### config.mk
export PLATFORM = ihp-sg13g2
export DESIGN_NAME = wbu_deword
export DESIGN_NICKNAME = d
export VERILOG_FILES = /design/src/rtl/wbu_deword_pkg.sv /design/src/rtl/wbu_deword.sv
export SDC_FILE = /design/constraint.sdc
export NUM_CORES = 1
export LEC_CHECK = 0
export BUFFER_PORTS_ARGS = -buffer_cell sg13g2_buf_4
export CAP_MARGIN = 30
export CORE_ASPECT_RATIO = 0.75
export CORE_MARGIN = 17
export CORE_UTILIZATION = 35
export CTS_CLUSTER_DIAMETER = 50
export CTS_CLUSTER_SIZE = 8
export DETAILED_ROUTE_END_ITERATION = 7
export PLACE_DENSITY_LB_ADDON = 0.25
export SETUP_SLACK_MARGIN = 0.2
export SLEW_MARGIN = 20
export SYNTH_ARGS = -nofsm -noshare
export SYNTH_HDL_FRONTEND = slang
export SYNTH_SLANG_ARGS = --single-unit
### constraint.sdc
create_clock -name i_clk -period 3.2 [get_ports i_clk]
set_input_delay 0.64 -clock i_clk [delete_from_list [all_inputs] [get_ports i_clk]]
set_output_delay 0.64 -clock i_clk [all_outputs]
set_load 0.02 [all_outputs]
### src/rtl/wbu_deword_pkg.sv
// Shared constants and FSM encoding for the debug-bus word-to-symbol stage.
// Also holds the length clamp used when a codeword is latched.
package wbu_deword_pkg;

  localparam logic [6:0] NL_SYMBOL = 7'h40;
  localparam int         SYMW      = 6;
  localparam int         WORDW     = 36;
  localparam int         MAXSYM    = 6;

  typedef enum logic [1:0] {
    S_IDLE = 2'd0,
    S_SEND = 2'd1,
    S_NL   = 2'd2
  } state_t;

  // Out-of-range counts fold onto the nearest legal value (0 -> 1, 7 -> 6).
  function automatic logic [2:0] clamp_len(input logic [2:0] len);
    if (len == 3'd0) begin
      return 3'd1;
    end
    if (len > 3'(MAXSYM)) begin
      return 3'(MAXSYM);
    end
    return len;
  endfunction

endpackage

### src/rtl/wbu_deword.sv
// Splits a 36-bit codeword into 1..6 six-bit symbols, MSB first, and inserts
// newline symbols at line-length limits and after long output idle periods.
module wbu_deword
  import wbu_deword_pkg::*;
#(
  parameter int LINELEN = 80,
  parameter int IDLEW   = 20
) (
  input  logic              i_clk,
  input  logic              i_reset,
  input  logic              i_stb,
  input  logic [WORDW-1:0]  i_word,
  input  logic [2:0]        i_len,
  output logic              o_busy,
  output logic              o_stb,
  output logic [SYMW:0]     o_bits,
  input  logic              i_busy
);

  localparam int            LW       = $clog2(LINELEN + 1);
  localparam logic [LW-1:0] LINE_MAX = LW'(LINELEN);

  state_t           state_q, state_d;
  logic [WORDW-1:0] sreg_q, sreg_d;
  logic [2:0]       cnt_q, cnt_d;
  logic [LW-1:0]    line_q, line_d;
  logic [IDLEW-1:0] idle_q, idle_d;
  logic             stb_q, stb_d;
  logic [SYMW:0]    bits_q, bits_d;
  logic             sym_take;

  // cnt_q holds the symbols still queued behind the one on o_bits.
  assign sym_take = stb_q && !i_busy;
  assign o_busy   = (state_q != S_IDLE);
  assign o_stb    = stb_q;
  assign o_bits   = bits_q;

  always_comb begin
    state_d = state_q;
    sreg_d  = sreg_q;
    cnt_d   = cnt_q;
    line_d  = line_q;
    idle_d  = idle_q;
    stb_d   = stb_q;
    bits_d  = bits_q;
    unique case (state_q)
      S_IDLE: begin
        if (i_stb) begin
          state_d = S_SEND;
          stb_d   = 1'b1;
          bits_d  = {1'b0, i_word[WORDW-1 -: SYMW]};
          sreg_d  = i_word << SYMW;
          cnt_d   = clamp_len(i_len) - 3'd1;
          idle_d  = '0;
        end else if (line_q == '0) begin
          idle_d = '0;
        end else if (&idle_q) begin
          state_d = S_NL;
          stb_d   = 1'b1;
          bits_d  = NL_SYMBOL;
          idle_d  = '0;
        end else begin
          idle_d = idle_q + 1'b1;
        end
      end
      S_SEND: begin
        if (sym_take) begin
          line_d = (line_q >= LINE_MAX) ? LINE_MAX : line_q + 1'b1;
          if (cnt_q != 3'd0) begin
            bits_d = {1'b0, sreg_q[WORDW-1 -: SYMW]};
            sreg_d = sreg_q << SYMW;
            cnt_d  = cnt_q - 3'd1;
          end else if (line_d >= LINE_MAX) begin
            // Newline only at a word boundary, so a word is never split.
            state_d = S_NL;
            bits_d  = NL_SYMBOL;
          end else begin
            state_d = S_IDLE;
            stb_d   = 1'b0;
          end
        end
      end
      S_NL: begin
        if (sym_take) begin
          state_d = S_IDLE;
          stb_d   = 1'b0;
          line_d  = '0;
        end
      end
      default: begin
        state_d = S_IDLE;
        stb_d   = 1'b0;
      end
    endcase
  end

  always_ff @(posedge i_clk) begin
    if (i_reset) begin
      state_q <= S_IDLE;
      sreg_q  <= '0;
      cnt_q   <= '0;
      line_q  <= '0;
      idle_q  <= '0;
      stb_q   <= 1'b0;
      bits_q  <= '0;
    end else begin
      state_q <= state_d;
      sreg_q  <= sreg_d;
      cnt_q   <= cnt_d;
      line_q  <= line_d;
      idle_q  <= idle_d;
      stb_q   <= stb_d;
      bits_q  <= bits_d;
    end
  end

endmodule

==> results of run 1 <==
-- cells in the mapped netlist (3+ instances only) --
| library cell | number | area, um^2 |
|---|---|---|
| a21o_1 | 15 | 191 |
| a21oi_1 | 26 | 236 |
| a221oi_1 | 14 | 203 |
| a22oi_1 | 4 | 43.4 |
| and2_1 | 11 | 99.8 |
| and3_1 | 3 | 38.1 |
| buf_1 | 21 | 152 |
| buf_2 | 7 | 63.5 |
| buf_4 | 3 | 43.5 |
| dfrbpq_1 | 70 | 3430 |
| inv_1 | 24 | 131 |
| mux2_1 | 25 | 454 |
| nand2_1 | 17 | 123 |
| nand2b_1 | 4 | 36.3 |
| nand3_1 | 18 | 163 |
| nand3b_1 | 3 | 38.1 |
| nand4_1 | 10 | 109 |
| nor2_1 | 73 | 530 |
| nor2b_1 | 6 | 54.4 |
| nor3_1 | 34 | 308 |
| nor4_1 | 4 | 43.5 |
| o21ai_1 | 23 | 209 |
| or2_1 | 5 | 45.4 |
| xnor2_1 | 5 | 72.6 |
| xor2_1 | 6 | 87.1 |
-- logic make-up after synthesis --
kind of cell	after synthesis	synth area share
buffers and inverters	55	0.0552
multiplexers	25	0.0642
AND/OR/NAND/NOR	197	0.245
other	1	0.00103
AO/OA/AOI/OAI	83	0.127
XOR/XNOR	11	0.0226
flip-flops	70	0.485
-- worst min-delay path, stage by stage, from the launching register on --
cell	delay, ps
dfrbpq_1	180
nand2_1	40
a21oi_1	50
-- registers in the layout (all words and copies together), names as in the netlist --
name and flops:
sreg_q 30, state_q 2, cnt_q 3, o_stb 1
idle_q 20, line_q 7, o_bits 7
-- layout make-up --
type                    instances  area (um^2)
fillers                      1203        10800
tie cells                      70          508
inverters                      24          131
clock inverters                10         54.4
flip-flops and latches         70         3430
multi-input cells             316         3240
clock buffers                  17          749
repair buffers                 77          929
-- power groups by stage --
stage               clock (uW)  sequential [uW]  combinational [uW]
floorplan                    0             1280                 160
global placement             0             1280                 240
detailed placement           0             1280                 243
CTS                       1090             1270                 244
global route              1130             1280                 274
finish                    1070             1270                 243
-- worst paths after layout --
path,start,end,slack [ps],cells past startpoint
max reg2reg,state_q[0]$_SDFFE_PP0P_,sreg_q[14]$_SDFFE_PP0P_,1460,9
min,sreg_q[11]$_SDFFE_PP0P_,sreg_q[11]$_SDFFE_PP0P_,300,2
max,state_q[1]$_SDFFE_PP0P_,o_busy,1340,5
min reg2reg,sreg_q[11]$_SDFFE_PP0P_,sreg_q[11]$_SDFFE_PP0P_,300,2
-- metal layers --
metal   wire length, um  track usage
Metal3             6000       0.0987
Metal4              222            0
Metal5                0            0
Metal2             6980        0.149
-- through the flow --
stage	util	instance area [um^2]	cells	setup WS, ps	power [uW]
floorplan	-	7570	511	1650	1440
global route	0.457	9040	584	1200	2680
global placement	0.416	8240	557	1220	1520
finish	0.457	9040	584	1340	2590
detailed placement	0.416	8240	557	1170	1530
CTS	0.457	9040	584	1310	2610
==> flow_metrics.env, run 1 <==
export IMPL_status="finished with violations"
export IMPL_violations="max-fanout violations"
export IMPL_dp_hpwl_um=10100
export IMPL_final_common_cell="nor2_1"
export IMPL_path_class="reg -> out"
export IMPL_overflow=0
export IMPL_initial_core_util=0.357
export IMPL_cp_required_ps=2560
export IMPL_mostFrequentLayoutCells="73 x nor2_1, 70 x dfrbpq_1, 70 x tiehi"
export IMPL_synth_seq_cells=70
export IMPL_die_h_um=157
export IMPL_max_cap_violations=0
export IMPL_ir_worst_vdd_v=0.00399
export IMPL_power_frac_comb=0.094
export IMPL_whs_ps=298
export IMPL_max_stage_delay_ps=210
export IMPL_clock_root_buffer="buf_8"
export IMPL_cp_slowest_cell="buf_1"
export IMPL_synthFlopType="dfrbpq_1"
export IMPL_hold_path_class="reg -> reg"
export IMPL_period_share=0.581
export IMPL_drive_gt1_frac=0.127
export IMPL_cp_common_cell="buf_1"
export IMPL_power_frac_seq=0.492
export IMPL_ant_nets=0
export IMPL_fin_nets=619
export IMPL_drv_fanout=1
export IMPL_swShare=0.180
export IMPL_post_cts_setup_buffers=0
export IMPL_h_tree_depth=4
export IMPL_die_w_um=198
export IMPL_ys_types=32
export IMPL_ioPinCount=52
export IMPL_clock_path_buffers=2
export IMPL_ctsHoldBuffers=0
export IMPL_place_congestion=0.482
export IMPL_routed_via_count=3256
export IMPL_wl_per_cell_um=22.6
export IMPL_tightestPinTransition_ps=383
export IMPL_dieArea_um2=31100
export IMPL_clock_latency_ps=290
export IMPL_ys_warn_count=1
export IMPL_fmax_ghz=0.538
export IMPL_clkPwrFrac=0.414
export IMPL_clk_pin_slew_ps=30
export IMPL_setup_tns_ps=0
export IMPL_drtIter0Drc=186
export IMPL_cp_end_kind="output port"
export IMPL_rows=32
export IMPL_cts_buffers=17
export IMPL_antenna_found_initial=0
export IMPL_nWellTaps=0
export IMPL_core_area_um2=19800
export IMPL_antenna_cells=0
export IMPL_postRouteWirelength_um=13200
export IMPL_ctsResizeCount=0
export IMPL_drt_pass1_iterations=4
export IMPL_p_per_area_nw_per_um2=286
export IMPL_areaGrowthSynthToFinish_pct=27.9
export IMPL_p_leak_uw=0.721
export IMPL_cp_buffers_inverters=4
export IMPL_setup_viol=0
export IMPL_final_max_slew_violation_count=0
export IMPL_syn_avg_cell_area_um2=16.0
export IMPL_portBuffers=51
export IMPL_p_switching_uw=467
export IMPL_finalHoldViolations=0
export IMPL_yosysSeqAreaShare=0.485
export IMPL_grt_max_degree=17
export IMPL_period_needed_ps=1860
export IMPL_skew_ps=4.63
export IMPL_clock_sinks=70
export IMPL_internal_power_uw=2120
export IMPL_maxSlewHeadroom=0.847
export IMPL_syn_area_um2=7070
export IMPL_path_max_fanout=8
export IMPL_grt_pass1_vias=3530
export IMPL_path_delay_family="buffers and inverters"
export IMPL_grt_util_all_layers=0.0604
export IMPL_via_per_inst=5.58
export IMPL_synthCells=442
export IMPL_worst_ep_arrival_time_ps=1220
export IMPL_cp_start_kind="flop"
export IMPL_grt_first_pass_wirelength_um=21700
export IMPL_rsz0062_at_grt="no"
export IMPL_cts_tree="built"
export IMPL_crit_path_cell_trace="buf_1 -> buf_1 -> nor2_2 -> inv_1 -> buf_4"
export IMPL_drc_errors=0
Power figures use the tool's default switching activity.
==> run 2: changes to the inputs <==
==> constraint.sdc (replaced) <==
create_clock -name i_clk -period 1.5 [get_ports i_clk]
set_input_delay 0.3 -clock i_clk [delete_from_list [all_inputs] [get_ports i_clk]]
set_output_delay 0.3 -clock i_clk [all_outputs]
set_load 0.02 [all_outputs]
==> run 2 against run 1 <==
The run still ends with max-fanout violations unresolved; first-iteration DRC count is 4.3% lower; sequential power is 110% higher; design area is 4.7% higher; worst setup slack worse by 1100 ps; worst hold slack worse by 130 ps; sequential share of layout area is 1.5 points lower; clock power is 110% higher; power is 110% higher; final cell count is 6.3% higher; global-route usage hardly changed; clock skew is 1.4 ps lower; die area stayed put; largest cell class unchanged; highest routed layer is now Metal5.
==> flow_metrics.env, run 2 (synthesized netlist as in run 1, its figures left out) <==
export IMPL_ir_worst_vdd_v=0.00597
export IMPL_final_common_cell="nor2_1"
export IMPL_power_frac_comb=0.099
export IMPL_stdcell_area_um2=9470
export IMPL_grt_pass1_vias=3613
export IMPL_cp_start_kind="flop"
export IMPL_cts_buffers=17
export IMPL_wl_metal3_um=6070
export IMPL_drv_fanout=1
export IMPL_place_congestion=0.484
export IMPL_rr_endpoint="idle_q[12]$_SDFFE_PP0P_"
export IMPL_die_w_um=198
export IMPL_clkPwrFrac=0.412
export IMPL_reg2reg_depth=8
export IMPL_overflow=0
export IMPL_finalHoldViolations=0
export IMPL_via_per_inst=5.50
export IMPL_path_max_fanout=8
export IMPL_drt_metal2_wl_um=7000
export IMPL_cts_tree="built"
export IMPL_drc_errors=0
export IMPL_die_h_um=157
export IMPL_final_max_slew_violation_count=0
export IMPL_r2r_start="idle_q[0]$_SDFFE_PP0P_"
export IMPL_use_metal2=0.146
export IMPL_p_switching_uw=1000
export IMPL_worst_ep_arrival_time_ps=970
export IMPL_p_leak_uw=0.705
export IMPL_fin_nets=656
export IMPL_total_power_uw=5560
export IMPL_rrSetupSlack_ps=240
export IMPL_power_frac_seq=0.489
export IMPL_multi_input_area_um2=3300
export IMPL_skew_ps=3.25
export IMPL_tightestPinTransition_ps=291
export IMPL_fin_ws_ps=227
export IMPL_cp_required_ps=1200
export IMPL_wl_per_cell_um=21.7
export IMPL_clock_sinks=70
export IMPL_max_cap_violations=0
export IMPL_grtUsagemetal3=0.101
export IMPL_metal4_usage=0.00161
export IMPL_fmax_ghz=0.786
export IMPL_status="finished with violations"
export IMPL_regMostFlops="sreg_q"
export IMPL_dp_slack_ps=85.4
export IMPL_grt_max_degree=17
export IMPL_ctsHoldBuffers=0
export IMPL_swShare=0.180
export IMPL_violations="max-fanout violations"
export IMPL_drtIter0Drc=178
export IMPL_period_share=0.849
export IMPL_ioPinCount=52
export IMPL_whs_ps=166
export IMPL_antenna_found_initial=0
export IMPL_grt_util_all_layers=0.0607
export IMPL_largest_reg_flops=30
export IMPL_cp_end_kind="output port"
export IMPL_rows=32
export IMPL_clk_pin_slew_ps=30
export IMPL_routed_via_count=3417
export IMPL_h_tree_depth=4
export IMPL_clock_latency_ps=290
export IMPL_clock_root_buffer="buf_8"
export IMPL_setup_tns_ps=0
export IMPL_initial_core_util=0.357
export IMPL_internal_power_uw=4560
export IMPL_maxSlewHeadroom=0.884
export IMPL_path_class="reg -> out"
export IMPL_antenna_cells=0
export IMPL_p_per_area_nw_per_um2=587
export IMPL_hold_path_class="in -> reg"
export IMPL_core_area_um2=19800
export IMPL_mostFrequentLayoutCells="72 x nor2_1, 70 x tiehi, 61 x dfrbpq_1"
export IMPL_setup_viol=0
export IMPL_dieArea_um2=31100
export IMPL_dp_hpwl_um=10200
export IMPL_ant_nets=0
export IMPL_critPathLaunch="state_q[0]$_SDFFE_PP0P_"
export IMPL_grt_busiest_layer="Metal2"
export IMPL_rsz0062_at_grt="yes"
export IMPL_grt_first_pass_wirelength_um=21800
export IMPL_place_area_um2=8370
export IMPL_drive_gt1_frac=0.180
export IMPL_clock_path_buffers=2
export IMPL_nWellTaps=0
export IMPL_portBuffers=51
export IMPL_largestRegisters="sreg_q (30), idle_q (20)"
export IMPL_timing_critical_path_to="o_busy"
export IMPL_fill_cells=1153
export IMPL_areaGrowthSynthToFinish_pct=34.0
export IMPL_postRouteWirelength_um=13500
export IMPL_drt_pass1_iterations=4
export IMPL_regArea_um2=3450
export IMPL_period_needed_ps=1270
export IMPL_dr_wl_metal4_um=363
==> run 2: cell count changes in the layout (fill, tap and decap cells not counted), sizes merged <==
cell / previous run / this run
buf: 94 / 131
==> run 2: worst min path at each step <==
| stage | start | endpoint | cells after the start |
|---|---|---|---|
| after floorplan | sreg_q[10]$_SDFFE_PP0P_ | sreg_q[10]$_SDFFE_PP0P_ | 2 |
| after global placement | sreg_q[11]$_SDFFE_PP0P_ | sreg_q[11]$_SDFFE_PP0P_ | 2 |
| after detailed placement | sreg_q[11]$_SDFFE_PP0P_ | sreg_q[11]$_SDFFE_PP0P_ | 2 |
| after CTS | i_reset | idle_q[0]$_SDFFE_PP0P_ | 2 |
| after global routing | i_reset | idle_q[0]$_SDFFE_PP0P_ | 2 |
| final | i_reset | idle_q[0]$_SDFFE_PP0P_ | 2 |
==> run 2: layout make-up <==
type,instances,share of cell area
clock buffers,17,0.0791
clock inverters,10,0.00575
inverters,24,0.0142
multi-input cells,316,0.349
flip-flops and latches,70,0.364
tie cells,70,0.0537
repair buffers,114,0.134
==> run 2: routing by layer <==
metal | up-vias | share of wire
Metal1 | 1875 | -
Metal2 | 1478 | 0.52
Metal3 | 62 | 0.45
Metal4 | 2 | 0.027
Metal5 | - | 0.0016
==> run 2: power by group through the flow <==
stage / sequential [uW] / combinational, uW / clock, uW
4_1_cts: 2720 / 535 / 2320
2_1_floorplan: 2730 / 341 / 0
5_1_grt: 2730 / 620 / 2410
6_report: 2720 / 551 / 2290
3_5_place_dp: 2740 / 527 / 0
3_3_place_gp: 2740 / 520 / 0
==> run 2: worst max-delay path: stages (launching register included) <==
cell	delay, ps
dfrbpq_1	190
buf_2	130
nor2_2	60
inv_2	70
buf_4	120
buf_4	100
==> run 2: what timing repair did <==
item | 4_1_cts | 5_1_grt
pin swaps | 5 | 14
resized for setup | 5 | 28
setup buffers | 7 | 13
endpoints found under the setup margin | 27 | 54
==> run 2: through the flow <==
step | cells | utilization
floorplan | 511 | -
global placement | 574 | 0.423
detailed placement | 574 | 0.423
CTS | 608 | 0.468
global route | 621 | 0.478
finish | 621 | 0.478
==> run 3: changes to the inputs <==
==> constraint.sdc (replaced) <==
create_clock -name i_clk -period 1.2 [get_ports i_clk]
set_input_delay 0.24 -clock i_clk [delete_from_list [all_inputs] [get_ports i_clk]]
set_output_delay 0.24 -clock i_clk [all_outputs]
set_load 0.02 [all_outputs]
==> run 3 against run 2 <==
Register-to-register slack lost 360 ps; sequential power rose by 25%; largest cell class is now multi-input combinational cells; global-route usage rose by 0.70 points; the flow finishes with violations (max-fanout violations, negative setup slack); largest power group unchanged.
==> flow_metrics.env, run 3 (synthesized netlist as in run 1, its figures left out) <==
export IMPL_status="finished with violations"
export IMPL_violations="max-fanout violations, negative setup slack"
export IMPL_grt_util_all_layers=0.0677
export IMPL_mostFrequentLayoutCells="85 x buf_1, 70 x tiehi, 58 x dfrbpq_1"
export IMPL_antenna_found_initial=0
export IMPL_worst_ep_arrival_time_ps=1470
export IMPL_via_per_inst=5.37
export IMPL_internal_power_uw=5990
export IMPL_swShare=0.189
export IMPL_cp_required_ps=1350
export IMPL_antenna_cells=0
export IMPL_tightestPinTransition_ps=261
export IMPL_power_frac_comb=0.144
export IMPL_drv_fanout=1
export IMPL_p_per_area_nw_per_um2=664
export IMPL_dr_wl_metal4_um=383
export IMPL_max_stage_delay_ps=180
export IMPL_power_frac_seq=0.462
export IMPL_wl_metal3_um=6540
export IMPL_clk_pin_slew_ps=30
export IMPL_hold_path_class="in -> reg"
export IMPL_path_delay_family="simple AND/OR/NAND/NOR gates"
export IMPL_place_congestion=0.491
export IMPL_clock_root_buffer="buf_8"
export IMPL_cts_buffers=17
export IMPL_period_needed_ps=1320
export IMPL_core_area_um2=19800
export IMPL_fin_nets=726
export IMPL_overflow=0
export IMPL_cp_start_kind="flop"
export IMPL_grt_max_degree=17
export IMPL_p_leak_uw=0.633
export IMPL_largestRegisters="sreg_q (30), idle_q (20)"
export IMPL_nWellTaps=0
export IMPL_clock_sinks=70
export IMPL_drc_errors=0
export IMPL_path_max_fanout=7
export IMPL_period_share=1.10
export IMPL_finalHoldViolations=0
export IMPL_place_area_um2=8910
export IMPL_dp_hpwl_um=10900
export IMPL_regMostFlops="sreg_q"
export IMPL_final_common_cell="buf_1"
export IMPL_stdcell_area_um2=11100
export IMPL_largest_reg_flops=30
export IMPL_grt_first_pass_wirelength_um=24200
export IMPL_wl_per_cell_um=22.2
export IMPL_initial_core_util=0.357
export IMPL_clkPwrFrac=0.395
export IMPL_dieArea_um2=31100
export IMPL_layout_cells_non_filler=696
export IMPL_drt_metal2_wl_um=8530
export IMPL_grt_pass1_vias=3929
export IMPL_drive_gt1_frac=0.369
export IMPL_h_tree_depth=4
export IMPL_drtIter0Drc=169
export IMPL_portBuffers=51
export IMPL_placedCellCount=616
export IMPL_postRouteWirelength_um=15400
export IMPL_ir_worst_vdd_v=0.0113
export IMPL_cp_buffers_inverters=2
export IMPL_cts_tree="built"
export IMPL_die_w_um=198
export IMPL_routed_via_count=3737
export IMPL_final_max_slew_violation_count=0
export IMPL_areaGrowthSynthToFinish_pct=57.4
export IMPL_clock_path_buffers=2
export IMPL_fin_ws_ps=-117
export IMPL_path_class="reg -> reg"
export IMPL_rows=32
export IMPL_crit_path_cell_trace="nand4_1 -> buf_4 -> nor4_2 -> nand3_1 -> buf_1 -> a21o_2 -> a221oi_1"
export IMPL_clock_latency_ps=290
export IMPL_ioPinCount=52
export IMPL_fmax_ghz=0.759
export IMPL_die_h_um=157
export IMPL_p_switching_uw=1400
export IMPL_ant_nets=0
export IMPL_drt_pass1_iterations=4
export IMPL_skew_ps=3.78
export IMPL_cp_slowest_cell="dfrbpq_1"
export IMPL_max_cap_violations=0
export IMPL_rsz0062_at_grt="yes"
export IMPL_cp_end_kind="flop"
export IMPL_setup_viol=14
export IMPL_maxSlewHeadroom=0.896
export IMPL_rrSetupSlack_ps=-120
## run 3: changes by cell type in the layout (fill, tap and decap cells not counted), moves of 19 or more
cell / delta
nor3_2: +26
buf_8: +19
buf_1: +40
nor2_2: +50
nor3_1: -26
nor2_1: -50
## run 3: final timing paths
check                                        startpoint                       to  cells after the start
worst min register to register  sreg_q[10]$_SDFFE_PP0P_  sreg_q[10]$_SDFFE_PP0P_                      2
worst max-delay path             idle_q[5]$_SDFFE_PP0P_   o_bits[1]$_SDFFE_PP0P_                      7
worst min-delay path                          i_word[0]   sreg_q[6]$_SDFFE_PP0P_                      3
worst max register to register   idle_q[5]$_SDFFE_PP0P_   o_bits[1]$_SDFFE_PP0P_                      7
## run 3: metal layers
layer,vias up,share of wire,global-route usage
Metal5,-,0,0
Metal4,0,0.025,0.00249
Metal3,71,0.42,0.107
Metal2,1639,0.55,0.170
Metal1,2027,-,-
## run 3: area by class of cell
cell class / instances / area (um^2)
Clock buffer: 22 / 786
Sequential cell: 70 / 3450
Fill cell: 1055 / 8680
Multi-Input combinational cell: 316 / 3820
Timing Repair Buffer: 184 / 2370
Inverter: 24 / 134
Clock inverter: 10 / 54.4
Tie cell: 70 / 508
## run 3: what timing repair did
action                                  CTS  global route
setup buffers                            30            18
pin swaps                                49            57
resized for setup                       114            55
endpoints found under the setup margin   70            71
hold buffers                              0             0
## run 3: per-stage QoR
| stage | power [uW] | hold slack, ps | util | TNS [ps] | worst slack, ps |
|---|---|---|---|---|---|
| after floorplan | 3940 | 273 | - | 0 | 34.0 |
| after global placement | 4160 | 283 | 0.450 | -6.88 | -6.88 |
| after detailed placement | 4180 | 287 | 0.450 | -555 | -33.3 |
| after CTS | 7320 | 119 | 0.536 | -106 | -21.5 |
| after global routing | 7650 | 122 | 0.562 | -2300 | -206 |
| final | 7390 | 140 | 0.562 | -1120 | -117 |
## run 3: worst reg2reg max path: stages, from the launching register on
cell and delay (ps):
dfrbpq_1 180, nand4_1 130, buf_4 120, nor4_2 150, nand3_1 160, buf_1 100, a21o_2 170, a221oi_1 160
## run 3: power by group through the flow
stage	Clock, uW	Sequential, uW	Combinational (uW)
after global routing	3080	3420	1150
final	2920	3410	1060
after floorplan	0	3430	511
after CTS	2970	3410	936
after global placement	0	3430	735
after detailed placement	0	3430	748
